$ cat src/rtl/step_ramp_gen_pkg.sv
// Shared types and default widths for the step ramp generator.
package step_ramp_gen_pkg;

  localparam int unsigned DEF_PERIOD_W = 24;
  localparam int unsigned DEF_STEP_W   = 16;

  typedef enum logic [1:0] {
    ST_IDLE,
    ST_ACCEL,
    ST_CRUISE,
    ST_DECEL
  } state_e;

  typedef enum logic {
    MODE_CONT,
    MODE_COUNTED
  } mode_e;

endpackage

$ cat src/rtl/step_ramp_gen_timer.sv
// Step interval down-counter: load, decrement enable, terminal-count flag.
module step_period_timer
  import step_ramp_gen_pkg::*;
#(
  parameter int unsigned W = DEF_PERIOD_W
) (
  input  logic         clk,
  input  logic         resetb,
  input  logic         load_i,
  input  logic [W-1:0] load_val_i,
  input  logic         dec_i,
  output logic         tc_o
);

  logic [W-1:0] cnt_q;

  // Load has priority; otherwise count down and hold at zero.
  always_ff @(posedge clk) begin
    if (!resetb) begin
      cnt_q <= '0;
    end else if (load_i) begin
      cnt_q <= load_val_i;
    end else if (dec_i && (cnt_q != '0)) begin
      cnt_q <= cnt_q - W'(1);
    end
  end

  assign tc_o = (cnt_q == '0);

endmodule

$ cat src/rtl/step_ramp_gen.sv
// Step strobe generator with linear accel/decel profile, continuous and counted modes.
module step_ramp_gen
  import step_ramp_gen_pkg::*;
#(
  parameter int unsigned PERIOD_W     = DEF_PERIOD_W,
  parameter int unsigned STEP_W       = DEF_STEP_W,
  parameter int unsigned START_PERIOD = 100000,
  parameter int unsigned MIN_PERIOD   = 5000,
  parameter int unsigned RAMP_DEC     = 2000
) (
  input  logic                clk,
  input  logic                resetb,
  input  logic                run,
  input  logic                move_start,
  input  logic [STEP_W-1:0]   move_steps,
  input  logic [PERIOD_W-1:0] target_period,
  output logic                en,
  output logic                busy,
  output logic                move_done,
  output logic [PERIOD_W-1:0] cur_period
);

  localparam logic [PERIOD_W-1:0] START_P = PERIOD_W'(START_PERIOD);
  localparam logic [PERIOD_W-1:0] MIN_P   = PERIOD_W'(MIN_PERIOD);
  localparam logic [PERIOD_W-1:0] RAMP_P  = PERIOD_W'(RAMP_DEC);
  localparam logic [PERIOD_W-1:0] ONE_P   = PERIOD_W'(1);
  localparam logic [STEP_W-1:0]   ONE_S   = STEP_W'(1);

  state_e              state_q, state_d;
  mode_e               mode_q, mode_d;
  logic [PERIOD_W-1:0] cur_period_q, cur_period_d;
  logic [PERIOD_W-1:0] tgt_q, tgt_d;
  logic [STEP_W-1:0]   ramp_q, ramp_d;
  logic [STEP_W-1:0]   steps_q, steps_d;
  logic                en_q, en_d;
  logic                busy_q, busy_d;
  logic                done_q, done_d;
  logic                pend_q, pend_d;

  logic                tmr_tc;
  logic                tmr_load;
  logic [PERIOD_W-1:0] tmr_val;
  logic                step_evt;
  logic                exit_idle;
  logic [PERIOD_W-1:0] tgt_clamp;
  logic [PERIOD_W-1:0] per_sub, per_dn, per_up;
  logic [PERIOD_W:0]   per_sum;

  assign step_evt = (state_q != ST_IDLE) && tmr_tc;

  step_period_timer #(
    .W (PERIOD_W)
  ) u_timer (
    .clk        (clk),
    .resetb     (resetb),
    .load_i     (tmr_load),
    .load_val_i (tmr_val),
    .dec_i      (state_q != ST_IDLE),
    .tc_o       (tmr_tc)
  );

  // Saturating period arithmetic and target clamp.
  always_comb begin
    tgt_clamp = target_period;
    if (target_period < MIN_P) begin
      tgt_clamp = MIN_P;
    end else if (target_period > START_P) begin
      tgt_clamp = START_P;
    end
    per_sub = (cur_period_q > RAMP_P) ? (cur_period_q - RAMP_P) : '0;
    per_dn  = (per_sub < tgt_q) ? tgt_q : per_sub;
    per_sum = {1'b0, cur_period_q} + {1'b0, RAMP_P};
    per_up  = (per_sum > {1'b0, START_P}) ? START_P : per_sum[PERIOD_W-1:0];
  end

  // Profile next-state: step-event updates first, then continuous-mode run overrides.
  always_comb begin
    state_d      = state_q;
    mode_d       = mode_q;
    cur_period_d = cur_period_q;
    tgt_d        = tgt_q;
    ramp_d       = ramp_q;
    steps_d      = steps_q;
    en_d         = 1'b0;
    done_d       = pend_q;
    pend_d       = 1'b0;
    exit_idle    = 1'b0;
    tmr_load     = 1'b0;

    if (state_q == ST_IDLE) begin
      if (move_start) begin
        if (move_steps == '0) begin
          done_d = 1'b1;
        end else begin
          mode_d    = MODE_COUNTED;
          steps_d   = move_steps;
          exit_idle = 1'b1;
        end
      end else if (run) begin
        mode_d    = MODE_CONT;
        exit_idle = 1'b1;
      end
      if (exit_idle) begin
        state_d      = ST_ACCEL;
        cur_period_d = START_P;
        tgt_d        = tgt_clamp;
        ramp_d       = '0;
        tmr_load     = 1'b1;
      end
    end else begin
      if (step_evt) begin
        en_d     = 1'b1;
        tmr_load = 1'b1;
        case (state_q)
          ST_ACCEL: begin
            cur_period_d = per_dn;
            if ((per_dn != cur_period_q) && (ramp_q != '1)) begin
              ramp_d = ramp_q + ONE_S;
            end
            if (per_dn == tgt_q) begin
              state_d = ST_CRUISE;
            end
          end
          ST_DECEL: begin
            cur_period_d = per_up;
            ramp_d       = (ramp_q == '0) ? '0 : (ramp_q - ONE_S);
            if ((mode_q == MODE_CONT) && (ramp_d == '0)) begin
              state_d = ST_IDLE;
            end
          end
          default: ;
        endcase
        if (mode_q == MODE_COUNTED) begin
          steps_d = (steps_q == '0) ? '0 : (steps_q - ONE_S);
          if (steps_d == '0) begin
            state_d = ST_IDLE;
            pend_d  = 1'b1;
          end else if (steps_d <= ramp_d) begin
            state_d = ST_DECEL;
          end
        end
      end
      if ((mode_q == MODE_CONT) && (state_d != ST_IDLE)) begin
        if (!run && ((state_d == ST_ACCEL) || (state_d == ST_CRUISE))) begin
          state_d = (ramp_d == '0) ? ST_IDLE : ST_DECEL;
        end else if (run && (state_d == ST_DECEL)) begin
          state_d = ST_ACCEL;
        end
      end
    end

    busy_d  = (state_d != ST_IDLE);
    tmr_val = (cur_period_d == '0) ? '0 : (cur_period_d - ONE_P);
  end

  // Profile FSM state and registered outputs.
  always_ff @(posedge clk) begin
    if (!resetb) begin
      state_q      <= ST_IDLE;
      mode_q       <= MODE_CONT;
      cur_period_q <= START_P;
      tgt_q        <= START_P;
      ramp_q       <= '0;
      steps_q      <= '0;
      en_q         <= 1'b0;
      busy_q       <= 1'b0;
      done_q       <= 1'b0;
      pend_q       <= 1'b0;
    end else begin
      state_q      <= state_d;
      mode_q       <= mode_d;
      cur_period_q <= cur_period_d;
      tgt_q        <= tgt_d;
      ramp_q       <= ramp_d;
      steps_q      <= steps_d;
      en_q         <= en_d;
      busy_q       <= busy_d;
      done_q       <= done_d;
      pend_q       <= pend_d;
    end
  end

  assign en         = en_q;
  assign busy       = busy_q;
  assign move_done  = done_q;
  assign cur_period = cur_period_q;

endmodule

$ cat config.mk
export PLATFORM = ihp-sg13g2
export DESIGN_NAME = step_ramp_gen
export DESIGN_NICKNAME = d
export VERILOG_FILES = /design/src/rtl/step_ramp_gen_pkg.sv /design/src/rtl/step_ramp_gen_timer.sv /design/src/rtl/step_ramp_gen.sv
export SDC_FILE = /design/constraint.sdc
export NUM_CORES = 1
export LEC_CHECK = 0
export BUFFER_PORTS_ARGS = -buffer_cell sg13g2_buf_2
export CAP_MARGIN = 20
export CORE_ASPECT_RATIO = 1.1
export CORE_MARGIN = 20
export CORE_UTILIZATION = 65
export CTS_BUF_LIST = sg13g2_buf_8
export CTS_CLUSTER_DIAMETER = 30
export DETAILED_ROUTE_END_ITERATION = 10
export GPL_TIMING_DRIVEN = 0
export PLACE_DENSITY = 0.85
export REMOVE_ABC_BUFFERS = 1
export SLEW_MARGIN = 30
export SYNTH_ARGS = -nofsm -noshare
export SYNTH_HDL_FRONTEND = slang
export SYNTH_HIERARCHICAL = 1
export SYNTH_SLANG_ARGS = --single-unit
$ cat constraint.sdc
create_clock -name clk -period 8.25 [get_ports clk]
set_input_delay 0.4125 -clock clk [delete_from_list [all_inputs] [get_ports clk]]
set_output_delay 0.4125 -clock clk [all_outputs]
set_load 0.03 [all_outputs]
$ cat ihp-sg13g2_excerpts/config.mk
# From ihp-sg13g2/config.mk (excerpt)
# The design's config.mk overrides what is set with ?=.
export DONT_USE_CELLS += \
sg13g2_lgcp_1 \
sg13g2_sighold \
sg13g2_slgcp_1 \
sg13g2_dfrbp_2
export MIN_ROUTING_LAYER    ?= Metal2
export MAX_ROUTING_LAYER    ?= Metal5
$ cat ihp-sg13g2_excerpts/tech.lef
# From ihp-sg13g2/lef/sg13g2_tech.lef (excerpt)
LAYER Metal2
  TYPE ROUTING ;
  DIRECTION VERTICAL ;
  PITCH 0.48 ;
  WIDTH 0.20 ;
END Metal2
LAYER Metal3
  TYPE ROUTING ;
  DIRECTION HORIZONTAL ;
  PITCH 0.42 ;
  WIDTH 0.20 ;
END Metal3
LAYER Metal4
  TYPE ROUTING ;
  DIRECTION VERTICAL ;
  PITCH 0.48 ;
  WIDTH 0.20 ;
END Metal4
LAYER Metal5
  TYPE ROUTING ;
  DIRECTION HORIZONTAL ;
  PITCH 0.42 ;
  WIDTH 0.20 ;
END Metal5
# From ihp-sg13g2/lef/sg13g2_stdcell.lef (excerpt)
SITE CoreSite
  CLASS CORE ;
  SIZE 0.48 BY 3.78 ;
END CoreSite
$ cat ihp-sg13g2_excerpts/setRC.tcl
# From ihp-sg13g2/setRC.tcl (excerpt)
# kohm/um and pF/um, for estimates until the routed wires are extracted.
set_layer_rc -layer Metal2 -resistance 2.53519E-03 -capacitance 1.69121E-04
set_layer_rc -layer Metal3 -resistance 1.54329E-03 -capacitance 1.82832E-04
set_layer_rc -layer Metal4 -resistance 6.31424E-04 -capacitance 1.66454E-04
set_layer_rc -layer Metal5 -resistance 6.84051E-04 -capacitance 8.57431E-05
set_wire_rc -signal -resistance 2.07259E-03 -capacitance 1.73072E-04
set_wire_rc -clock -resistance 2.48603E-03 -capacitance 1.44812E-04
$ cat ihp-sg13g2_excerpts/cells.lib
/* An excerpt, not the whole library; the values are those that the flow read. Cells: for some kinds
   of gate, the type with the most instances after synthesis of run 1. It also covers part of the
   worst setup path after synthesis of run 1. Some of that path's arcs have their delay table, with
   only the index points near the path's slews and loads. Where several tables fit an arc's edges,
   the slowest sets its delay; tables that set no delay on this path are left out. The other tables
   are samples, cut to their first index points. Everything else is left out. */
/* ihp-sg13g2/lib/sg13g2_stdcell_typ_1p20V_25C.lib */
library (sg13g2_stdcell_typ_1p20V_25C) {
  delay_model : table_lookup;
  capacitive_load_unit (1,pf);
  leakage_power_unit : "1pW";
  time_unit : "1ns";
  voltage_unit : "1V";
  input_threshold_pct_fall : 50;
  input_threshold_pct_rise : 50;
  nom_temperature : 25;
  nom_voltage : 1.2;
  output_threshold_pct_fall : 50;
  output_threshold_pct_rise : 50;
  slew_lower_threshold_pct_fall : 20;
  slew_lower_threshold_pct_rise : 20;
  slew_upper_threshold_pct_fall : 80;
  slew_upper_threshold_pct_rise : 80;
  operating_conditions (sg13g2_stdcell_typ_1p20V_25C) {
    process : 1;
    temperature : 25;
    voltage : 1.2;
  }
  power_lut_template (POWER_7x7ds1) {
    variable_1 : input_transition_time;
    variable_2 : total_output_net_capacitance;
  }
  lu_table_template (TIMING_DELAY_7x7ds1) {
    variable_1 : input_net_transition;
    variable_2 : total_output_net_capacitance;
  }
  cell (sg13g2_a21oi_1) {
    area : 9.072;
    pin (Y) {
      direction : "output";
      function : "!((A1*A2)+B1)";
      timing () {
        related_pin : "B1";
        timing_sense : negative_unate;
        timing_type : combinational;
        when : "(A1 * !A2)";
        cell_fall (TIMING_DELAY_7x7ds1) {
          index_1 ("0.0186, 0.0966");
          index_2 ("0.001, 0.0234, 0.039");
          values ( \
            "0.0222611, 0.0743531, 0.10908", \
            "0.0440485, 0.120523, 0.158282" \
          );
        }
      }
    }
    pin (A1) {
      direction : "input";
      capacitance : 0.00301392;
    }
    pin (A2) {
      direction : "input";
      capacitance : 0.00304949;
    }
    pin (B1) {
      direction : "input";
      capacitance : 0.00287829;
    }
  }
  cell (sg13g2_buf_4) {
    area : 14.5152;
    pin (X) {
      direction : "output";
      function : "A";
      timing () {
        related_pin : "A";
        timing_sense : positive_unate;
        timing_type : combinational;
        cell_fall (TIMING_DELAY_7x7ds1) {
          index_1 ("0.0186, 0.0966");
          index_2 ("0.001, 0.0936, 0.156");
          values ( \
            "0.0624446, 0.126646, 0.162059", \
            "0.0998451, 0.165055, 0.200625" \
          );
        }
      }
    }
    pin (A) {
      direction : "input";
      capacitance : 0.00370215;
    }
  }
  cell (sg13g2_dfrbpq_1) {
    area : 48.9888;
    pin (Q) {
      direction : "output";
      function : "IQ";
      timing () {
        related_pin : "CLK";
        timing_sense : non_unate;
        timing_type : rising_edge;
        cell_rise (TIMING_DELAY_7x7ds1) {
          index_1 ("0.0186, 0.0966");
          index_2 ("0.001, 0.0234, 0.039, 0.0648");
          values ( \
            "0.156312, 0.221556, 0.264872, 0.336742", \
            "0.193883, 0.259702, 0.303134, 0.374646" \
          );
        }
      }
    }
    pin (CLK) {
      direction : "input";
      capacitance : 0.00276968;
    }
    pin (D) {
      direction : "input";
      capacitance : 0.00141962;
    }
    pin (RESET_B) {
      direction : "input";
      capacitance : 0.00508666;
    }
    ff (IQ,IQN) {
      clear : "RESET_B'";
      clocked_on : "CLK";
      next_state : "D";
    }
  }
  cell (sg13g2_nand2_1) {
    area : 7.2576;
    cell_leakage_power : 81.2456;
    pin (Y) {
      direction : "output";
      function : "!(A*B)";
    }
    pin (A) {
      direction : "input";
      capacitance : 0.00288593;
    }
    pin (B) {
      direction : "input";
      capacitance : 0.00297812;
    }
  }
  cell (sg13g2_nand3_1) {
    area : 9.072;
    pin (Y) {
      direction : "output";
      function : "!(A*B*C)";
      timing () {
        related_pin : "A";
        timing_sense : negative_unate;
        timing_type : combinational;
        cell_fall (TIMING_DELAY_7x7ds1) {
          index_1 ("0.174, 0.3294");
          index_2 ("0.001, 0.0234, 0.039");
          values ( \
            "0.0856332, 0.252329, 0.347774", \
            "0.108146, 0.311207, 0.416124" \
          );
        }
      }
    }
    pin (A) {
      direction : "input";
      capacitance : 0.00287977;
    }
    pin (B) {
      direction : "input";
      capacitance : 0.00300949;
    }
    pin (C) {
      direction : "input";
      capacitance : 0.00297917;
    }
  }
  cell (sg13g2_nor2_1) {
    area : 7.2576;
    cell_leakage_power : 82.9235;
    pin (Y) {
      direction : "output";
      function : "!(A+B)";
      internal_power () {
        related_pin : "B";
        rise_power (POWER_7x7ds1) {
          index_1 ("0.0186, 0.0966, 0.174");
          index_2 ("0.001, 0.0234");
          values ( \
            "0.00214703, 0.00254861", \
            "0.00206685, 0.00230515", \
            "0.00221496, 0.00228389" \
          );
        }
      }
    }
    pin (A) {
      direction : "input";
      capacitance : 0.00304068;
    }
    pin (B) {
      direction : "input";
      capacitance : 0.00291906;
    }
  }
  cell (sg13g2_o21ai_1) {
    area : 9.072;
    cell_leakage_power : 126.64;
    pin (Y) {
      direction : "output";
      function : "!((A1+A2)*B1)";
      internal_power () {
        related_pin : "B1";
        rise_power (POWER_7x7ds1) {
          index_1 ("0.0186, 0.0966, 0.174");
          index_2 ("0.001, 0.0234, 0.039");
          values ( \
            "0.00172614, 0.00224959, 0.00224182", \
            "0.00156982, 0.00200902, 0.00204874", \
            "0.00172095, 0.00186158, 0.00200056" \
          );
        }
      }
    }
    pin (A1) {
      direction : "input";
      capacitance : 0.00337155;
    }
    pin (A2) {
      direction : "input";
      capacitance : 0.0033406;
    }
    pin (B1) {
      direction : "input";
      capacitance : 0.00320963;
    }
  }
  cell (sg13g2_xnor2_1) {
    area : 14.5152;
    pin (Y) {
      direction : "output";
      function : "!(A^B)";
      timing () {
        related_pin : "B";
        timing_sense : non_unate;
        timing_type : combinational;
        cell_fall (TIMING_DELAY_7x7ds1) {
          index_1 ("0.174, 0.3294");
          index_2 ("0.001, 0.0234, 0.039");
          values ( \
            "0.0833229, 0.204682, 0.272579", \
            "0.103702, 0.256029, 0.332223" \
          );
        }
      }
    }
    pin (A) {
      direction : "input";
      capacitance : 0.00562179;
    }
    pin (B) {
      direction : "input";
      capacitance : 0.00508831;
    }
  }
}
# ---- Word-level counts from Yosys, hierarchy flattened
# Cells that the tools add are included.
dict set report totals {
  reg_bits 111
  latch_bits 0
  ramBits 0
  romBits 0
  inputBits 44
  out_inout_bits 27
  word_cells 125
  n_memories 0
}
dict set report classes {
  addsub 7
  n_mul 0
  div 0
  n_lt_le_gt_ge 6
  eq_ne 12
  n_shift 0
  n_mux 55
  bitwise 3
  n_reduce_logical 31
}
# op count
set op_table {}
lappend op_table {{24-bit two-way mux} 11}
lappend op_table {{16-bit two-way mux} 14}
lappend op_table {{16-bit zero test} 6}
lappend op_table {{24-bit zero test} 2}
lappend op_table {{24-bit one-hot mux with 2 select lines} 1}
lappend op_table {{24-bit by 1-bit subtractor with 24-bit output, second input constant} 2}
lappend op_table {{16-bit one-hot mux with 2 select lines} 1}
lappend op_table {{16-bit by 1-bit subtractor with 16-bit output, second input constant} 2}
lappend op_table {{2-bit two-way mux} 13}
lappend op_table {{24-bit by 11-bit adder with 25-bit output, second input constant} 1}
lappend op_table {{25-bit by 17-bit > comparator with 1-bit output, second input constant} 1}
lappend op_table {{24-bit equality test} 1}
lappend op_table {{24-bit by 11-bit > comparator with 1-bit output, second input constant} 1}
lappend op_table {{24-bit by 17-bit > comparator with 1-bit output, second input constant} 1}
lappend op_table {{24-bit by 13-bit < comparator with 1-bit output, second input constant} 1}
lappend op_table {{24-bit < comparator} 1}
lappend op_table {{24-bit != test} 1}
lappend op_table {{24-bit nonzero test} 1}
lappend op_table {{24-bit by 11-bit subtractor with 24-bit output, second input constant} 1}
lappend op_table {{16-bit by 1-bit adder with 16-bit output, second input constant} 1}
lappend op_table {{16-bit less-or-equal comparator} 1}
lappend op_table {{16-bit != test, second input constant} 1}
lappend op_table {{1-bit two-way mux} 14}
lappend op_table {{2-bit nonzero test} 7}
lappend op_table {{other kinds (15)} 28}

# ---- Logic depth before layout (Yosys ltp)
# Gate-level depths: netlist of run 1.
dict set report logic_depth {
  ltp_word 23
  mapped_depth 27
  depth_no_buf 19
}

# ---- Hierarchy
# The synthesis of run 1 kept the hierarchy.
# module n_inst cells_each area_per_inst_um2 seq_area_each_um2
set by_module_without_submodules {}
lappend by_module_without_submodules {step_ramp_gen 1 1497 17189.1 3919.1}
lappend by_module_without_submodules {step_period_timer 1 182 2754.3 1175.7}

# ---- Worst setup path before layout of run 1
# OpenSTA, ideal clock, no wires.
dict set report synth_timing {
  path_type {reg2reg}
  startpoint {reg cur_period_q[7] (netlist: cur_period[7])}
  endpoint {reg u_timer.cnt_q[12]}
  setup_time_ps 119
  arrival_ps 3439
  required_time_ps 8131
  setup_slack_ps 4692
  path_stages_with_launch 27
  n_path_buf 7
  synth_period_minus_slack_ps 3558
  cell_sequence {dfrbpq_1 > buf_4 > inv_1 > buf_4 > nor4_1 > xnor2_1 > o21ai_1 > and4_1 > nand4_1 > or4_1 > buf_4 > a21oi_2 > mux2_1 > a22oi_1 > buf_2 > and2_1 > nand3_1 > buf_2 > nor4_2 > nand3_1 > buf_4 > nor4_2 > buf_8 > a21oi_1 > nand2_1 > o21ai_1 > a21o_1}
}
dict set report synth_via {
  elab_chain_cells 10
  word_cells_on_any_way 16
  cone_classes {3 x add/sub; 3 x order compare; 9 x mux; 1 x reduce/logical}
}
# item line
set synth_lines {}
lappend synth_lines {{start, declared} step_ramp_gen.sv:31} ;# logic [PERIOD_W-1:0] cur_period_q, cur_period_d;
lappend synth_lines {{start signal, assigned} step_ramp_gen.sv:172} ;# cur_period_q <= cur_period_d;
lappend synth_lines {{24-bit by 11-bit subtractor with 24-bit output or 24-bit by 11-bit > comparator with 1-bit output (tied branches)} step_ramp_gen.sv:70} ;# per_sub = (cur_period_q > RAMP_P) ? (cur_period_q - RAMP_P) : '0;
lappend synth_lines {{24-bit two-way mux} step_ramp_gen.sv:70}
lappend synth_lines {{24-bit < comparator} step_ramp_gen.sv:71} ;# per_dn = (per_sub < tgt_q) ? tgt_q : per_sub;
lappend synth_lines {{24-bit two-way mux} step_ramp_gen.sv:71}
lappend synth_lines {{24-bit one-hot mux with 2 select lines} step_ramp_gen.sv:114} ;# case (state_q)
lappend synth_lines {{24-bit two-way mux} step_ramp_gen.sv:111} ;# if (step_evt) begin
lappend synth_lines {{24-bit two-way mux *} step_ramp_gen.sv:90} ;# if (state_q == ST_IDLE) begin
lappend synth_lines {{24-bit by 1-bit subtractor with 24-bit output or 24-bit zero test (tied branches)} step_ramp_gen.sv:153} ;# tmr_val = (cur_period_d == '0) ? '0 : (cur_period_d - ONE_P);
lappend synth_lines {{24-bit two-way mux *} step_ramp_gen.sv:153}
lappend synth_lines {{net tmr_val[12]} step_ramp_gen.sv:42} ;# logic [PERIOD_W-1:0] tmr_val;
lappend synth_lines {{24-bit two-way mux *} step_ramp_gen_timer.sv:21} ;# end else if (load_i) begin
lappend synth_lines {{end signal, assigned} step_ramp_gen_timer.sv:22} ;# cnt_q <= load_val_i;
lappend synth_lines {{end signal, assigned} step_ramp_gen_timer.sv:24} ;# cnt_q <= cnt_q - W'(1);
lappend synth_lines {{end, declared} step_ramp_gen_timer.sv:15} ;# logic [W-1:0] cnt_q;
# Mark *: on every way through the listed nets, which the timed path passes. The rest lies on a longest branch.
# A chain may end at the register's enable or synchronous reset.

# ---- Worst setup path in the final report of run 1
dict set report layout_timing {
  startpoint {reg cur_period_q[7] (netlist: cur_period[7])}
  endpoint {reg u_timer.cnt_q[4]}
}
# The elaborated chain is that of the path after synthesis.

# ---- The excerpt's cells in the synthesized netlist of run 1
# lib_cell count total_area_um2
set synth_cells_by_type {}
lappend synth_cells_by_type {nor2_1 213 1545.9}
lappend synth_cells_by_type {o21ai_1 164 1487.8}
lappend synth_cells_by_type {nand2_1 150 1088.6}
lappend synth_cells_by_type {a21oi_1 141 1279.2}
lappend synth_cells_by_type {dfrbpq_1 104 5094.8}
lappend synth_cells_by_type {nand3_1 59 535.2}
lappend synth_cells_by_type {xnor2_1 46 667.7}
lappend synth_cells_by_type {buf_4 14 203.2}
lappend synth_cells_by_type {{other types (26)} 788 8040.9}
lappend synth_cells_by_type {{all cells} 1679 19943.4}

# ---- Cell delays on the worst setup path before layout of run 1
# OpenSTA, ideal clock, no wires.
dict set report synth_launch {
  path_type {reg2reg}
  launch_clk_at_ns 0.0000
}
# lib_cell arc edges input_transition_ns fanout output_load_pF cell_delay_ns
set synth_arcs {}
lappend synth_arcs {dfrbpq_1 CLK->Q rise->rise 0.0000 2 0.0339 0.2415}
lappend synth_arcs {buf_4 A->X rise->rise 0.1450 10 0.0332 0.1582}
lappend synth_arcs {inv_1 A->Y rise->fall 0.0543 2 0.0094 0.0529}
lappend synth_arcs {buf_4 A->X fall->fall 0.0411 10 0.0293 0.0930}
lappend synth_arcs {nor4_1 C->Y fall->rise 0.0376 3 0.0105 0.2166}
lappend synth_arcs {xnor2_1 B->Y rise->fall 0.2355 3 0.0085 0.1360}
lappend synth_arcs {o21ai_1 A2->Y fall->rise 0.0838 2 0.0056 0.1166}
lappend synth_arcs {and4_1 B->X rise->rise 0.0995 1 0.0031 0.1658}
lappend synth_arcs {nand4_1 D->Y rise->fall 0.0400 2 0.0052 0.1232}
lappend synth_arcs {or4_1 A->X fall->fall 0.1009 1 0.0036 0.2234}
lappend synth_arcs {buf_4 A->X fall->fall 0.0440 5 0.0176 0.0862}
lappend synth_arcs {a21oi_2 A2->Y fall->rise 0.0293 6 0.0342 0.1530}
lappend synth_arcs {{[3 not listed]} -- -- -- -- -- --}
lappend synth_arcs {and2_1 A->X rise->rise 0.0456 2 0.0062 0.0936}
lappend synth_arcs {nand3_1 C->Y rise->fall 0.0406 1 0.0026 0.0740}
lappend synth_arcs {buf_2 A->X fall->fall 0.0558 6 0.0226 0.1076}
lappend synth_arcs {nor4_2 B->Y fall->rise 0.0478 5 0.0169 0.2113}
lappend synth_arcs {nand3_1 A->Y rise->fall 0.2108 1 0.0036 0.1109}
lappend synth_arcs {buf_4 A->X fall->fall 0.0858 6 0.0237 0.1106}
lappend synth_arcs {nor4_2 A->Y fall->rise 0.0349 2 0.0174 0.2151}
lappend synth_arcs {buf_8 A->X rise->rise 0.2093 10 0.0296 0.1382}
lappend synth_arcs {a21oi_1 B1->Y rise->fall 0.0368 1 0.0029 0.0322}
lappend synth_arcs {nand2_1 B->Y fall->rise 0.0485 1 0.0033 0.0436}
lappend synth_arcs {o21ai_1 B1->Y rise->fall 0.0403 1 0.0028 0.0442}
lappend synth_arcs {a21o_1 A2->X fall->fall 0.0490 1 0.0014 0.1140}
dict set report synth_capture {
  arrival_ns 3.4387
  required_time_ns 8.1310
  setup_slack_ns 4.6923
}

==> results of run 1 <==
worst max path at each step:
stage / startpoint / end / slack [ns]
detailed placement: cur_period[7]$_SDFF_PN1_ / u_timer/cnt_q[4]$_SDFFE_PN0P_ / 3.09
global route: cur_period[7]$_SDFF_PN1_ / u_timer/cnt_q[4]$_SDFFE_PN0P_ / 2.65
global placement: cur_period[5]$_SDFF_PN1_ / state_q[1]$_SDFF_PN0_ / 2.70
finish: cur_period[7]$_SDFF_PN1_ / u_timer/cnt_q[4]$_SDFFE_PN0P_ / 3.00
floorplan: cur_period[5]$_SDFF_PN1_ / u_timer/cnt_q[12]$_SDFFE_PN0P_ / 3.74
CTS: cur_period[7]$_SDFF_PN1_ / u_timer/cnt_q[4]$_SDFFE_PN0P_ / 3.06
worst reg2reg max path, delay by kind of cell (launching register included):
family          cells  stage delay, ns
compound gates      6            0.75
buf+inv             9            1.73
flops               1            0.23
mux                 1            0.22
simple gates       10            2.20
cell usage after synthesis, types with 4 or more instances:
cell             instances
sg13g2_and2_1           58
sg13g2_nor2b_1          20
sg13g2_nor2_1          213
sg13g2_xnor2_1          46
sg13g2_nand4_1          33
sg13g2_a21o_1           22
sg13g2_a221oi_1         41
sg13g2_a21oi_1         141
sg13g2_or3_1            11
sg13g2_and3_1           11
sg13g2_a22oi_1          61
sg13g2_nor4_2            8
sg13g2_buf_1           123
sg13g2_xor2_1           16
sg13g2_o21ai_1         164
sg13g2_nand3b_1         15
sg13g2_nand2b_1         46
sg13g2_buf_8             4
sg13g2_nand3_1          59
sg13g2_nor3_1           71
sg13g2_nand2_1         150
sg13g2_or4_1            18
sg13g2_and4_1           13
sg13g2_buf_2            28
sg13g2_buf_4            14
sg13g2_inv_1            82
sg13g2_or2_1            22
sg13g2_mux2_1           30
sg13g2_dfrbpq_1        104
sg13g2_nor4_1           46
state kept, by name (all words and copies together), names as in the netlist, 2 cells and up:
register	flops
ramp_q	16
state_q	2
tgt_q	17
steps_q	16
cur_period	24
u_timer/cnt_q	24
power by group through the flow:
stage / registers (W) / logic, W / clock network [W]
after global placement: 0.000720 / 0.000231 / 0
after CTS: 0.000711 / 0.000256 / 0.000296
after global routing: 0.000713 / 0.000288 / 0.000316
after detailed placement: 0.000718 / 0.000255 / 0
final: 0.000711 / 0.000265 / 0.000291
after floorplan: 0.000716 / 0.000169 / 0
logic make-up (layout without fill, tap and decap cells):
| logic type | count (synthesis) | count (layout) | synth area share [%] |
|---|---|---|---|
| flip-flops | 104 | 104 | 25.5 |
| AND/OR/NAND/NOR | 798 | 798 | 35.9 |
| XOR/XNOR | 62 | 62 | 4.51 |
| multiplexers | 30 | 30 | 2.73 |
| other | 2 | 104 | 0.0728 |
| buffers and inverters | 251 | 343 | 9.48 |
| AO/OA/AOI/OAI | 432 | 432 | 21.8 |
placed cells by master (no fill, tap or decap), types with 20 or more instances in the layout:
master,instances
sg13g2_a21oi_1,141
sg13g2_nand2b_1,46
sg13g2_nand4_1,33
sg13g2_a21o_1,22
sg13g2_nor3_1,71
sg13g2_nor2b_1,20
sg13g2_dfrbpq_1,104
sg13g2_inv_1,90
sg13g2_and2_1,58
sg13g2_tiehi,104
sg13g2_nand2_1,150
sg13g2_buf_1,166
sg13g2_nor4_1,46
sg13g2_mux2_1,30
sg13g2_nand3_1,59
sg13g2_nor2_1,213
sg13g2_o21ai_1,164
sg13g2_buf_2,70
sg13g2_or2_1,22
sg13g2_xnor2_1,46
sg13g2_a22oi_1,61
sg13g2_a221oi_1,41
cell type report:
type	instances	area share (%)
clock buffers	17	1.86
clock inverters	8	0.202
inverters	82	2.07
multi-input cells	1322	60.1
flip-flops and latches	104	23.7
tie cells	104	3.51
repair buffers	236	8.55
layer usage:
metal | part of all wire [%] | vias up | wire [um]
Metal3 | 40 | 1056 | 20300
Metal1 | - | 6227 | -
Metal4 | 14 | 93 | 7340
Metal2 | 45 | 5936 | 22900
Metal5 | 1.1 | - | 580
through the flow:
step / power, W / setup WS [ns]
2_1_floorplan: 0.000885 / 3.74
3_3_place_gp: 0.000951 / 2.70
3_5_place_dp: 0.000973 / 3.09
4_1_cts: 0.00126 / 3.06
5_1_grt: 0.00132 / 2.65
6_report: 0.00127 / 3.00
==> flow_results.xml, run 1 <==
<?xml version="1.0" encoding="UTF-8"?>
<metrics>
  <group name="grt">
    <metric name="grt_antenna_before_repair" unit="">0</metric>
    <metric name="largest_net_degree_at_the_start_of_global_routing" unit="">17</metric>
    <metric name="global_route.usage.metal2" unit="%">36.1</metric>
    <metric name="grt_first_pass_wirelength" unit="um">79500</metric>
    <metric name="grt-ovfl-total" unit="">0</metric>
    <metric name="grt_util_all_layers" unit="%">14.4</metric>
    <metric name="grt.busiest_layer" unit="">Metal2</metric>
    <metric name="grt_pass1_vias" unit="">12100</metric>
    <metric name="groute.layer.metal3.usage" unit="%">20.5</metric>
    <metric name="global_route.usage.metal4" unit="%">2.78</metric>
  </group>
  <group name="power">
    <metric name="p_switching" unit="W">0.000324</metric>
    <metric name="power.ir.vdd_worst" unit="mV">2.87</metric>
    <metric name="netSwitchingFraction" unit="%">25.6</metric>
    <metric name="cellInternalPower" unit="W">0.000943</metric>
    <metric name="leakage" unit="nW">585</metric>
    <metric name="share_clk_of_total_power" unit="%">23.0</metric>
    <metric name="sequentialPowerShare" unit="%">56.1</metric>
    <metric name="power.density" unit="nW/um^2">58.9</metric>
    <metric name="p_comb_share" unit="%">20.9</metric>
  </group>
  <group name="drt">
    <metric name="drcViolationCount" unit="">0</metric>
    <metric name="routed-via-count" unit="">13300</metric>
    <metric name="drt-pass1-iter-count" unit="">5</metric>
    <metric name="dr_vias_cell" unit="">7.11</metric>
    <metric name="routed_wirelength" unit="um">51200</metric>
    <metric name="route.detailed.wl_per_inst" unit="um">27.3</metric>
    <metric name="route.antenna.remaining_nets" unit="">0</metric>
    <metric name="drt-initial-drc-count" unit="">1382</metric>
  </group>
  <group name="finish">
    <metric name="layout.cell_area.non_filler" unit="sq um">21500</metric>
    <metric name="number_of_diodes" unit="">0</metric>
    <metric name="number_of_nets_in_the_layout" unit="">1911</metric>
    <metric name="finish.utilization" unit="%">72.7</metric>
    <metric name="multi_input_comb_area" unit="sq um">12900</metric>
    <metric name="ff_latch_area" unit="sq um">5090</metric>
    <metric name="final_layout_fill_cell_count" unit="">1553</metric>
    <metric name="flow.area_growth_from_synthesis" unit="%">7.92</metric>
    <metric name="drive_gt1_share" unit="%">5.45</metric>
    <metric name="finish.cell_count_without_fillers" unit="">1873</metric>
  </group>
  <group name="synthesis">
    <metric name="syn-mean-instance-area" unit="sq um">11.9</metric>
    <metric name="synth.cell_area" unit="sq um">19900</metric>
    <metric name="post-synth-top-area-fraction" unit="%">25.5</metric>
    <metric name="yosysSeqAreaShare" unit="%">25.5</metric>
    <metric name="yosysTopAreaCell" unit="">sg13g2_dfrbpq_1</metric>
    <metric name="synth-main-ff-cell" unit="">sg13g2_dfrbpq_1</metric>
    <metric name="number_of_distinct_library_cells_after_synthesis" unit="">34</metric>
    <metric name="yosysWarnings" unit="">4</metric>
    <metric name="synth_area_leaders" unit="">sg13g2_dfrbpq_1 (26%), sg13g2_nor2_1 (7.8%), sg13g2_o21ai_1 (7.5%)</metric>
    <metric name="ys_seq_elements" unit="">104</metric>
    <metric name="syn-instance-count" unit="">1679</metric>
  </group>
  <group name="placed_design">
    <metric name="numPlacedInstances" unit="">1848</metric>
    <metric name="place_congestion" unit="">0.570</metric>
    <metric name="detailed_placement_hpwl" unit="um">41200</metric>
    <metric name="dpl_cell_area" unit="sq um">21100</metric>
    <metric name="io_buffers" unit="">70</metric>
  </group>
  <group name="worst_setup_path">
    <metric name="crit_family" unit="">simple AND/OR/NAND/NOR gates</metric>
    <metric name="worst-path-stages" unit="">26</metric>
    <metric name="path_class" unit="">flop to flop</metric>
    <metric name="r2r_cells" unit="">26</metric>
    <metric name="arrival_time_at_the_worst_endpoint" unit="ns">5.37</metric>
    <metric name="cp-end-kind" unit="">flop</metric>
    <metric name="worst-endpoint-required" unit="ns">8.36</metric>
    <metric name="worst_r2r_startpoint" unit="">cur_period[7]$_SDFF_PN1_</metric>
    <metric name="regToRegEndpoint" unit="">u_timer/cnt_q[4]$_SDFFE_PN0P_</metric>
    <metric name="critPathLaunchType" unit="">flop</metric>
    <metric name="worstPathMaxFanout" unit="">8</metric>
    <metric name="delay_contributed_by_the_slowest_stage_of_the_critical_path" unit="ns">0.34</metric>
    <metric name="crit_path_buf_inv_count" unit="">9</metric>
    <metric name="cpMaxStageDelayCell" unit="">sg13g2_nand3_1</metric>
    <metric name="worst_path_most_repeated_cell" unit="">sg13g2_buf_1</metric>
    <metric name="rrSetupSlack" unit="ns">3.00</metric>
  </group>
  <group name="sta">
    <metric name="rsz0062_at_grt" unit="">false</metric>
    <metric name="layout_min_cycle_time" unit="ns">5.25</metric>
    <metric name="finalHoldWorstSlack" unit="ns">0.308</metric>
    <metric name="drv_fanout" unit="">1</metric>
    <metric name="slew_viol_final" unit="">0</metric>
    <metric name="timing.clock.skew" unit="ns">0.00608</metric>
    <metric name="tns" unit="ns">0</metric>
    <metric name="timing_worst_slew_pin_value" unit="ns">0.566</metric>
    <metric name="slew_headroom" unit="%">77.4</metric>
    <metric name="fin_crit_sh" unit="%">63.7</metric>
    <metric name="finalSetupViolCount" unit="">0</metric>
    <metric name="finalHoldViolations" unit="">0</metric>
    <metric name="fmaxAchievable" unit="MHz">190</metric>
  </group>
  <group name="flow_run">
    <metric name="timing.max_cap.violations" unit="">0</metric>
  </group>
  <group name="clocking">
    <metric name="ctsResizeCount" unit="">0</metric>
    <metric name="path_clk_slew" unit="ns">0.03</metric>
    <metric name="clock_tree.root_cell" unit="">sg13g2_buf_8</metric>
    <metric name="cts.sink_count" unit="">104</metric>
    <metric name="ctsHoldBuffers" unit="">0</metric>
    <metric name="cts_tree" unit="">done</metric>
    <metric name="ctsLongestPathBuffers" unit="">2</metric>
    <metric name="numCtsBuffers" unit="">17</metric>
    <metric name="clkLatencyLatePin" unit="ns">0.24</metric>
    <metric name="htreeDepth" unit="">4</metric>
    <metric name="post-cts-setup-buffer-count" unit="">0</metric>
  </group>
  <group name="worst_hold_path">
    <metric name="hold_class" unit="">flop to flop</metric>
    <metric name="worst_hold_path.num_cells" unit="">2</metric>
    <metric name="min_from" unit="">u_timer/cnt_q[8]$_SDFFE_PN0P_</metric>
    <metric name="end_point_of_the_most_critical_hold_path" unit="">u_timer/cnt_q[8]$_SDFFE_PN0P_</metric>
  </group>
  <group name="run_status">
    <metric name="run_status" unit="">complete, but fails checks</metric>
    <metric name="violations" unit="">fanout limit</metric>
  </group>
  <group name="die">
    <metric name="die_height" unit="um">224</metric>
    <metric name="die-width" unit="um">207</metric>
    <metric name="starting_density_of_the_core" unit="%">67.4</metric>
    <metric name="std_cell_rows" unit="">47</metric>
    <metric name="design.portCount" unit="">71</metric>
    <metric name="well_tap_count" unit="">0</metric>
    <metric name="die_area" unit="sq um">46300</metric>
    <metric name="core" unit="sq um">29600</metric>
  </group>
</metrics>
Power figures use the tool's default switching activity.
==> inputs of run 2 (changes only) <==
--- a/config.mk
+++ b/config.mk
@@ -5,11 +5,12 @@
 export SDC_FILE = /design/constraint.sdc
 export NUM_CORES = 1
 export LEC_CHECK = 0
+export ABC_AREA = 1
 export BUFFER_PORTS_ARGS = -buffer_cell sg13g2_buf_2
 export CAP_MARGIN = 20
 export CORE_ASPECT_RATIO = 1.1
 export CORE_MARGIN = 20
-export CORE_UTILIZATION = 65
+export CORE_UTILIZATION = 64
 export CTS_BUF_LIST = sg13g2_buf_8
 export CTS_CLUSTER_DIAMETER = 30
 export DETAILED_ROUTE_END_ITERATION = 10
==> constraint.sdc (replaced) <==
create_clock -name clk -period 5.42 [get_ports clk]
set_input_delay 0.271 -clock clk [delete_from_list [all_inputs] [get_ports clk]]
set_output_delay 0.271 -clock clk [all_outputs]
set_load 0.03 [all_outputs]
==> flow_results.xml, run 2 <==
<?xml version="1.0" encoding="UTF-8"?>
<metrics>
  <group name="run_status">
    <metric name="run_status" unit="">complete, but fails checks</metric>
    <metric name="violations" unit="">fanout limit</metric>
  </group>
  <group name="placed_design">
    <metric name="io_buffers" unit="">70</metric>
    <metric name="dpl_worst_slack" unit="ns">-0.410</metric>
    <metric name="detailed_placement_hpwl" unit="um">33200</metric>
    <metric name="place_congestion" unit="">0.543</metric>
  </group>
  <group name="drt">
    <metric name="drcViolationCount" unit="">0</metric>
    <metric name="drt-pass1-iter-count" unit="">5</metric>
    <metric name="dr_vias_cell" unit="">6.16</metric>
    <metric name="route.antenna.remaining_nets" unit="">0</metric>
    <metric name="routed-via-count" unit="">11300</metric>
    <metric name="route.detailed.wl_per_inst" unit="um">22.4</metric>
    <metric name="routed_wirelength" unit="um">41200</metric>
    <metric name="drt-initial-drc-count" unit="">938</metric>
  </group>
  <group name="worst_setup_path">
    <metric name="cp-end-kind" unit="">flop</metric>
    <metric name="rrSetupSlack" unit="ns">0.36</metric>
    <metric name="delay_contributed_by_the_slowest_stage_of_the_critical_path" unit="ns">0.21</metric>
    <metric name="regToRegEndpoint" unit="">u_timer/cnt_q[1]$_SDFFE_PN0P_</metric>
    <metric name="cpMaxStageDelayCell" unit="">sg13g2_dfrbpq_1</metric>
    <metric name="setup.worst_path.end" unit="">u_timer/cnt_q[1]$_SDFFE_PN0P_</metric>
    <metric name="path_class" unit="">flop to flop</metric>
    <metric name="r2r_cells" unit="">48</metric>
    <metric name="worst_path_most_repeated_cell" unit="">sg13g2_nand2_2</metric>
    <metric name="worst-endpoint-required" unit="ns">5.54</metric>
    <metric name="cp-startpoint" unit="">u_timer/cnt_q[0]$_SDFFE_PN0P_</metric>
    <metric name="worstPathMaxFanout" unit="">8</metric>
    <metric name="arrival_time_at_the_worst_endpoint" unit="ns">5.19</metric>
    <metric name="critPathLaunchType" unit="">flop</metric>
    <metric name="worst_r2r_startpoint" unit="">u_timer/cnt_q[0]$_SDFFE_PN0P_</metric>
  </group>
  <group name="synthesis">
    <metric name="syn-instance-count" unit="">1608</metric>
    <metric name="yosysMostFrequentCell" unit="">sg13g2_nand2_1</metric>
    <metric name="number_of_distinct_library_cells_after_synthesis" unit="">35</metric>
    <metric name="post-synth-top-area-fraction" unit="%">28.7</metric>
    <metric name="syn-mean-instance-area" unit="sq um">11.0</metric>
    <metric name="combinational_family_with_the_most_area_after_synthesis" unit="">simple AND/OR/NAND/NOR gates</metric>
    <metric name="synth.cells.most_frequent" unit="">sg13g2_nand2_1 (366), sg13g2_inv_1 (218), sg13g2_nor2_1 (177)</metric>
    <metric name="synth-compound-area-share" unit="%">16.2</metric>
    <metric name="muxShareOfSynthArea" unit="%">0</metric>
    <metric name="synth_area_leaders" unit="">sg13g2_dfrbpq_1 (29%), sg13g2_nand2_1 (15%), sg13g2_nor2_1 (7.2%)</metric>
    <metric name="yosysWarnings" unit="">4</metric>
    <metric name="ys_seq_elements" unit="">104</metric>
    <metric name="synth-main-ff-cell" unit="">sg13g2_dfrbpq_1</metric>
    <metric name="post_synth_and_or_nand_nor_area_fraction" unit="%">40.4</metric>
    <metric name="yosysSeqAreaShare" unit="%">28.7</metric>
    <metric name="synth.cell_area" unit="sq um">17700</metric>
    <metric name="yosysTopAreaCell" unit="">sg13g2_dfrbpq_1</metric>
    <metric name="synthXorXnorAreaFrac" unit="%">3.11</metric>
  </group>
  <group name="die">
    <metric name="starting_density_of_the_core" unit="%">65.8</metric>
    <metric name="design.portCount" unit="">71</metric>
    <metric name="die_height" unit="um">215</metric>
    <metric name="core" unit="sq um">26900</metric>
    <metric name="die_area" unit="sq um">42600</metric>
    <metric name="die-width" unit="um">199</metric>
    <metric name="well_tap_count" unit="">0</metric>
    <metric name="std_cell_rows" unit="">45</metric>
  </group>
  <group name="sta">
    <metric name="postLayoutSetupSlackWorst" unit="ns">0.358</metric>
    <metric name="finalSetupViolCount" unit="">0</metric>
    <metric name="drv_fanout" unit="">1</metric>
    <metric name="layout_min_cycle_time" unit="ns">5.06</metric>
    <metric name="slew_headroom" unit="%">86.9</metric>
    <metric name="timing_worst_slew_pin_value" unit="ns">0.327</metric>
    <metric name="fmaxAchievable" unit="MHz">198</metric>
    <metric name="finalHoldWorstSlack" unit="ns">0.204</metric>
    <metric name="slew_viol_final" unit="">0</metric>
    <metric name="fin_crit_sh" unit="%">93.4</metric>
    <metric name="finalHoldViolations" unit="">0</metric>
    <metric name="timing.clock.skew" unit="ns">0.0149</metric>
  </group>
  <group name="clocking">
    <metric name="ctsLongestPathBuffers" unit="">2</metric>
    <metric name="path_clk_slew" unit="ns">0.04</metric>
    <metric name="clock_tree.root_cell" unit="">sg13g2_buf_8</metric>
    <metric name="clkLatencyLatePin" unit="ns">0.25</metric>
    <metric name="cts_tree" unit="">done</metric>
    <metric name="htreeDepth" unit="">4</metric>
    <metric name="numCtsBuffers" unit="">17</metric>
    <metric name="ctsHoldBuffers" unit="">0</metric>
    <metric name="cts.sink_count" unit="">104</metric>
  </group>
  <group name="finish">
    <metric name="final_layout_fill_cell_count" unit="">1417</metric>
    <metric name="finish.utilization" unit="%">73.3</metric>
    <metric name="number_of_nets_in_the_layout" unit="">1879</metric>
    <metric name="number_of_diodes" unit="">0</metric>
    <metric name="drive_gt1_share" unit="%">10.4</metric>
    <metric name="flow.area_growth_from_synthesis" unit="%">11.3</metric>
    <metric name="most_common_cell_after_layout_fill_and_taps_aside" unit="">sg13g2_nand2_1</metric>
    <metric name="layout_common_cells" unit="">sg13g2_nand2_1 (362), sg13g2_inv_1 (224), sg13g2_nor2_1 (175)</metric>
  </group>
  <group name="grt">
    <metric name="grt_first_pass_wirelength" unit="um">64100</metric>
    <metric name="grt_pass1_vias" unit="">10300</metric>
    <metric name="largest_net_degree_at_the_start_of_global_routing" unit="">17</metric>
    <metric name="grt_antenna_before_repair" unit="">0</metric>
    <metric name="grt-ovfl-total" unit="">0</metric>
    <metric name="grt_util_all_layers" unit="%">12.8</metric>
  </group>
  <group name="power">
    <metric name="design_power_total" unit="W">0.00198</metric>
    <metric name="netSwitchingFraction" unit="%">25.7</metric>
    <metric name="p_switching" unit="W">0.000510</metric>
    <metric name="sequentialPowerShare" unit="%">56.0</metric>
    <metric name="leakage" unit="nW">529</metric>
    <metric name="power.ir.vdd_worst" unit="mV">2.93</metric>
    <metric name="share_clk_of_total_power" unit="%">22.2</metric>
    <metric name="power.density" unit="nW/um^2">100</metric>
    <metric name="p_comb_share" unit="%">21.8</metric>
    <metric name="cellInternalPower" unit="W">0.00147</metric>
  </group>
  <group name="worst_hold_path">
    <metric name="hold_class" unit="">input pin to flop</metric>
    <metric name="min_from" unit="">target_period[13]</metric>
  </group>
  <group name="flow_run">
    <metric name="timing.max_cap.violations" unit="">0</metric>
  </group>
</metrics>
[run 2: cell count changes after synthesis, sizes merged, moves of 24 or more]
| cell | before | now |
|---|---|---|
| nor4 | 54 | 19 |
| inv | 82 | 223 |
| o21ai | 164 | 90 |
| buf | 169 | 79 |
| nand2 | 151 | 394 |
| and2 | 58 | 8 |
| nor3 | 74 | 35 |
| nand3 | 59 | 117 |
| a221oi | 41 | 17 |
| mux2 | 30 | 0 |
[run 2: how the worst min path moves through the flow]
| stage | end | slack (ns) | cells after the start |
|---|---|---|---|
| CTS | tgt_q[4]$_SDFFE_PN0P_ | 0.19 | 3 |
| finish | tgt_q[13]$_SDFFE_PN0P_ | 0.20 | 3 |
| detailed placement | u_timer/cnt_q[23]$_SDFFE_PN0P_ | 0.30 | 2 |
| floorplan | move_done$_SDFF_PN0_ | 0.26 | 2 |
| global placement | u_timer/cnt_q[23]$_SDFFE_PN0P_ | 0.29 | 2 |
| global route | tgt_q[13]$_SDFFE_PN0P_ | 0.18 | 3 |
[run 2: layout make-up]
type,instances,area [sq um],share of cell area [%]
flip-flops and latches,104,5110,25.9
tie cells,104,755,3.82
multi-input cells,1200,10600,53.9
clock inverters,8,43.5,0.221
inverters,223,1230,6.25
repair buffers,185,1560,7.91
clock buffers,17,401,2.03
[run 2: repair_timing]
action | 4_1_cts | 5_1_grt
resized for setup | 11 | 32
setup endpoints to repair | 24 | 27
pin swaps | 4 | 12
setup buffers | 4 | 20
[run 2: logic make-up after synthesis]
group | count (synthesis)
AND/OR/NAND/NOR | 870
buffers and inverters | 302
AO/OA/AOI/OAI | 292
flip-flops | 104
XOR/XNOR | 38
other | 2
[run 2: worst max-delay path, delay by kind of cell (launching register included)]
kind,cells,cell delay [ns]
DFF,1,0.21
and+or+nand+nor,34,3.46
buffers and inverters,10,0.93
AOI/OAI and AO/OA,4,0.32
[run 2: layer usage]
| layer | global-route usage, % | vias up | wire, um |
|---|---|---|---|
| Metal1 | - | 5629 | - |
| Metal2 | 34.5 | 5011 | 20800 |
| Metal3 | 17.7 | 676 | 16100 |
| Metal4 | 1.09 | 18 | 4240 |
| Metal5 | 0 | - | 77 |
[run 2: per-stage QoR]
stage | std cells | TNS [ns] | cell area [sq um]
after detailed placement | 1794 | -5.97 | 19000
final | 1841 | 0 | 19700
after global placement | 1701 | -15.99 | 18300
after global routing | 1841 | -0.0916 | 19700
after floorplan | 1631 | 0 | 17700
after CTS | 1823 | 0 | 19500
[run 2: power by group through the flow]
stage,Clock [W],Combinational [W],Sequential (W)
after floorplan,0,0.000292,0.00111
after global placement,0,0.000379,0.00112
after detailed placement,0,0.000412,0.00112
after CTS,0.000443,0.000416,0.00111
after global routing,0.000475,0.000485,0.00111
final,0.000440,0.000432,0.00111
==> inputs of run 3 (changes only) <==
--- a/config.mk
+++ b/config.mk
@@ -15,7 +15,7 @@
 export CTS_CLUSTER_DIAMETER = 30
 export DETAILED_ROUTE_END_ITERATION = 10
 export GPL_TIMING_DRIVEN = 0
-export PLACE_DENSITY = 0.85
+export PLACE_DENSITY = 0.83
 export REMOVE_ABC_BUFFERS = 1
 export SLEW_MARGIN = 30
 export SYNTH_ARGS = -nofsm -noshare
==> flow_results.xml, run 3 (synthesis gave the netlist of run 2 again) <==
<?xml version="1.0" encoding="UTF-8"?>
<metrics>
  <group name="run_status">
    <metric name="run_status" unit="">complete, but fails checks</metric>
    <metric name="violations" unit="">fanout limit</metric>
  </group>
  <group name="sta">
    <metric name="slew_viol_final" unit="">0</metric>
    <metric name="finalHoldViolations" unit="">0</metric>
    <metric name="finalSetupViolCount" unit="">0</metric>
    <metric name="drv_fanout" unit="">1</metric>
    <metric name="layout_min_cycle_time" unit="ns">5.17</metric>
    <metric name="fmaxAchievable" unit="MHz">194</metric>
    <metric name="finalHoldWorstSlack" unit="ns">0.213</metric>
    <metric name="timing_worst_slew_pin_value" unit="ns">0.332</metric>
    <metric name="timing.clock.skew" unit="ns">0.00745</metric>
    <metric name="rsz0062_at_grt" unit="">true</metric>
    <metric name="slew_headroom" unit="%">86.8</metric>
    <metric name="fin_crit_sh" unit="%">95.3</metric>
  </group>
  <group name="worst_hold_path">
    <metric name="min_from" unit="">target_period[13]</metric>
    <metric name="worst_hold_path.num_cells" unit="">3</metric>
    <metric name="end_point_of_the_most_critical_hold_path" unit="">tgt_q[13]$_SDFFE_PN0P_</metric>
    <metric name="hold_class" unit="">input pin to flop</metric>
  </group>
  <group name="drt">
    <metric name="route.detailed.wl_per_inst" unit="um">22.2</metric>
    <metric name="top_layer_used" unit="">Metal4</metric>
    <metric name="dr_vias_cell" unit="">6.06</metric>
    <metric name="routed-via-count" unit="">11200</metric>
    <metric name="drcViolationCount" unit="">0</metric>
    <metric name="routed_wirelength" unit="um">40900</metric>
    <metric name="metal3_length" unit="um">16000</metric>
    <metric name="drt-initial-drc-count" unit="">902</metric>
    <metric name="detail_route.wirelength.metal2" unit="um">20900</metric>
    <metric name="route.antenna.remaining_nets" unit="">0</metric>
    <metric name="drt-pass1-iter-count" unit="">5</metric>
    <metric name="wl_metal4" unit="um">3930</metric>
  </group>
  <group name="worst_setup_path">
    <metric name="worst_r2r_startpoint" unit="">cur_period[12]$_SDFF_PN0_</metric>
    <metric name="path_class" unit="">flop to flop</metric>
    <metric name="arrival_time_at_the_worst_endpoint" unit="ns">5.29</metric>
    <metric name="r2r_cells" unit="">51</metric>
    <metric name="worst_path_most_repeated_cell" unit="">sg13g2_nand2_2</metric>
    <metric name="rrSetupSlack" unit="ns">0.25</metric>
    <metric name="worstPathMaxFanout" unit="">8</metric>
    <metric name="worst-endpoint-required" unit="ns">5.54</metric>
    <metric name="critPathLaunchType" unit="">flop</metric>
    <metric name="cpMaxStageDelayCell" unit="">sg13g2_dfrbpq_1</metric>
    <metric name="cp-end-kind" unit="">flop</metric>
    <metric name="delay_contributed_by_the_slowest_stage_of_the_critical_path" unit="ns">0.23</metric>
    <metric name="regToRegEndpoint" unit="">u_timer/cnt_q[1]$_SDFFE_PN0P_</metric>
  </group>
  <group name="placed_design">
    <metric name="detailed_placement_hpwl" unit="um">33300</metric>
    <metric name="dpl_cell_area" unit="sq um">19000</metric>
    <metric name="place_congestion" unit="">0.546</metric>
    <metric name="io_buffers" unit="">70</metric>
  </group>
  <group name="clocking">
    <metric name="clkLatencyLatePin" unit="ns">0.24</metric>
    <metric name="path_clk_slew" unit="ns">0.03</metric>
    <metric name="numCtsBuffers" unit="">17</metric>
    <metric name="htreeDepth" unit="">4</metric>
    <metric name="cts.sink_count" unit="">104</metric>
    <metric name="ctsLongestPathBuffers" unit="">2</metric>
    <metric name="clock_tree.root_cell" unit="">sg13g2_buf_8</metric>
    <metric name="cts_tree" unit="">done</metric>
    <metric name="ctsHoldBuffers" unit="">0</metric>
  </group>
  <group name="die">
    <metric name="die-width" unit="um">199</metric>
    <metric name="core" unit="sq um">26900</metric>
    <metric name="std_cell_rows" unit="">45</metric>
    <metric name="die_area" unit="sq um">42600</metric>
    <metric name="well_tap_count" unit="">0</metric>
    <metric name="design.portCount" unit="">71</metric>
    <metric name="die_height" unit="um">215</metric>
    <metric name="starting_density_of_the_core" unit="%">65.8</metric>
  </group>
  <group name="finish">
    <metric name="drive_gt1_share" unit="%">10.4</metric>
    <metric name="layout_common_cells" unit="">sg13g2_nand2_1 (361), sg13g2_inv_1 (222), sg13g2_nor2_1 (174)</metric>
    <metric name="ff_latch_area" unit="sq um">5110</metric>
    <metric name="number_of_diodes" unit="">0</metric>
    <metric name="multi_input_comb_area" unit="sq um">10700</metric>
    <metric name="flow.area_growth_from_synthesis" unit="%">11.5</metric>
    <metric name="most_common_cell_after_layout_fill_and_taps_aside" unit="">sg13g2_nand2_1</metric>
    <metric name="number_of_nets_in_the_layout" unit="">1880</metric>
    <metric name="layout.cell_area.non_filler" unit="sq um">19800</metric>
    <metric name="final_layout_fill_cell_count" unit="">1451</metric>
  </group>
  <group name="grt">
    <metric name="grt_antenna_before_repair" unit="">0</metric>
    <metric name="grt_util_all_layers" unit="%">12.7</metric>
    <metric name="grt_pass1_vias" unit="">10300</metric>
    <metric name="largest_net_degree_at_the_start_of_global_routing" unit="">17</metric>
    <metric name="grt_first_pass_wirelength" unit="um">63800</metric>
    <metric name="grt-ovfl-total" unit="">0</metric>
  </group>
  <group name="flow_run">
    <metric name="timing.max_cap.violations" unit="">0</metric>
  </group>
  <group name="power">
    <metric name="power.ir.vdd_worst" unit="mV">1.60</metric>
    <metric name="power.density" unit="nW/um^2">99.7</metric>
    <metric name="leakage" unit="nW">520</metric>
  </group>
</metrics>
[run 3: cell count changes in the layout (fill, tap and decap cells not counted), moves of 2 or more]
cell	previous run	this run
sg13g2_buf_1	99	102
sg13g2_buf_2	76	74
sg13g2_dfrbpq_1	95	97
sg13g2_dfrbpq_2	9	7
sg13g2_inv_1	224	222
sg13g2_inv_2	5	7
[run 3: timing repair]
action | CTS | global route
resized for setup | 8 | 37
setup buffers | 2 | 18
pin swaps | 3 | 9
gates cloned | 0 | 0
setup endpoints to repair | 23 | 27
[run 3: how the worst max path moves through the flow]
stage,start,endpoint,slack [ns],depth (start not counted)
after detailed placement,cur_period[7]$_SDFF_PN1_,u_timer/cnt_q[1]$_SDFFE_PN0P_,-0.41,53
after global placement,state_q[0]$_SDFF_PN0_,u_timer/cnt_q[6]$_SDFFE_PN0P_,-0.78,30
final,cur_period[12]$_SDFF_PN0_,u_timer/cnt_q[1]$_SDFFE_PN0P_,0.25,51
after CTS,cur_period[9]$_SDFF_PN1_,u_timer/cnt_q[1]$_SDFFE_PN0P_,0.002,54
after global routing,u_timer/cnt_q[0]$_SDFFE_PN0P_,u_timer/cnt_q[1]$_SDFFE_PN0P_,-0.16,47
after floorplan,cur_period[5]$_SDFF_PN1_,u_timer/cnt_q[1]$_SDFFE_PN0P_,0.35,43
[run 3: per-stage QoR]
stage	util [%]	setup TNS (ns)	setup WS, ns	cells	power, W
after CTS	72.3	0	0.00220	1824	0.00196
after floorplan	-	0	0.345	1631	0.00140
after global routing	73.4	-1.72	-0.157	1842	0.00207
after global placement	67.9	-16.53	-0.779	1701	0.00150
final	73.4	0	0.254	1842	0.00197
after detailed placement	70.5	-6.15	-0.409	1797	0.00153
[run 3: cell type report]
| cell class | count | area share, % |
|---|---|---|
| sequential | 104 | 25.8 |
| inverter | 223 | 6.26 |
| tie | 104 | 3.82 |
| clock buffer | 17 | 2.03 |
| timing repair buffer | 186 | 7.96 |
| multi-input combinational | 1200 | 53.9 |
| clock inverter | 8 | 0.220 |
[run 3: report_power, final]
part | internal (W) | switching, W
sequential | 0.00108 | 0.0000244
clock | 0.000233 | 0.000200
combinational | 0.000152 | 0.000277
total | 0.00147 | 0.000501
[run 3: per-layer routing]
layer   global-route usage [%]  up-vias
Metal5                       0        -
Metal4                   0.644        0
Metal3                    17.8      630
Metal2                    34.3     4893
Metal1                       -     5632
[run 3: critical path: cells and delay by family (launching register included)]
family,cells,cell delay [ns]
buffers and inverters,12,1.12
flip-flops,1,0.23
AND/OR/NAND/NOR,33,3.10
AO/OA/AOI/OAI,6,0.57
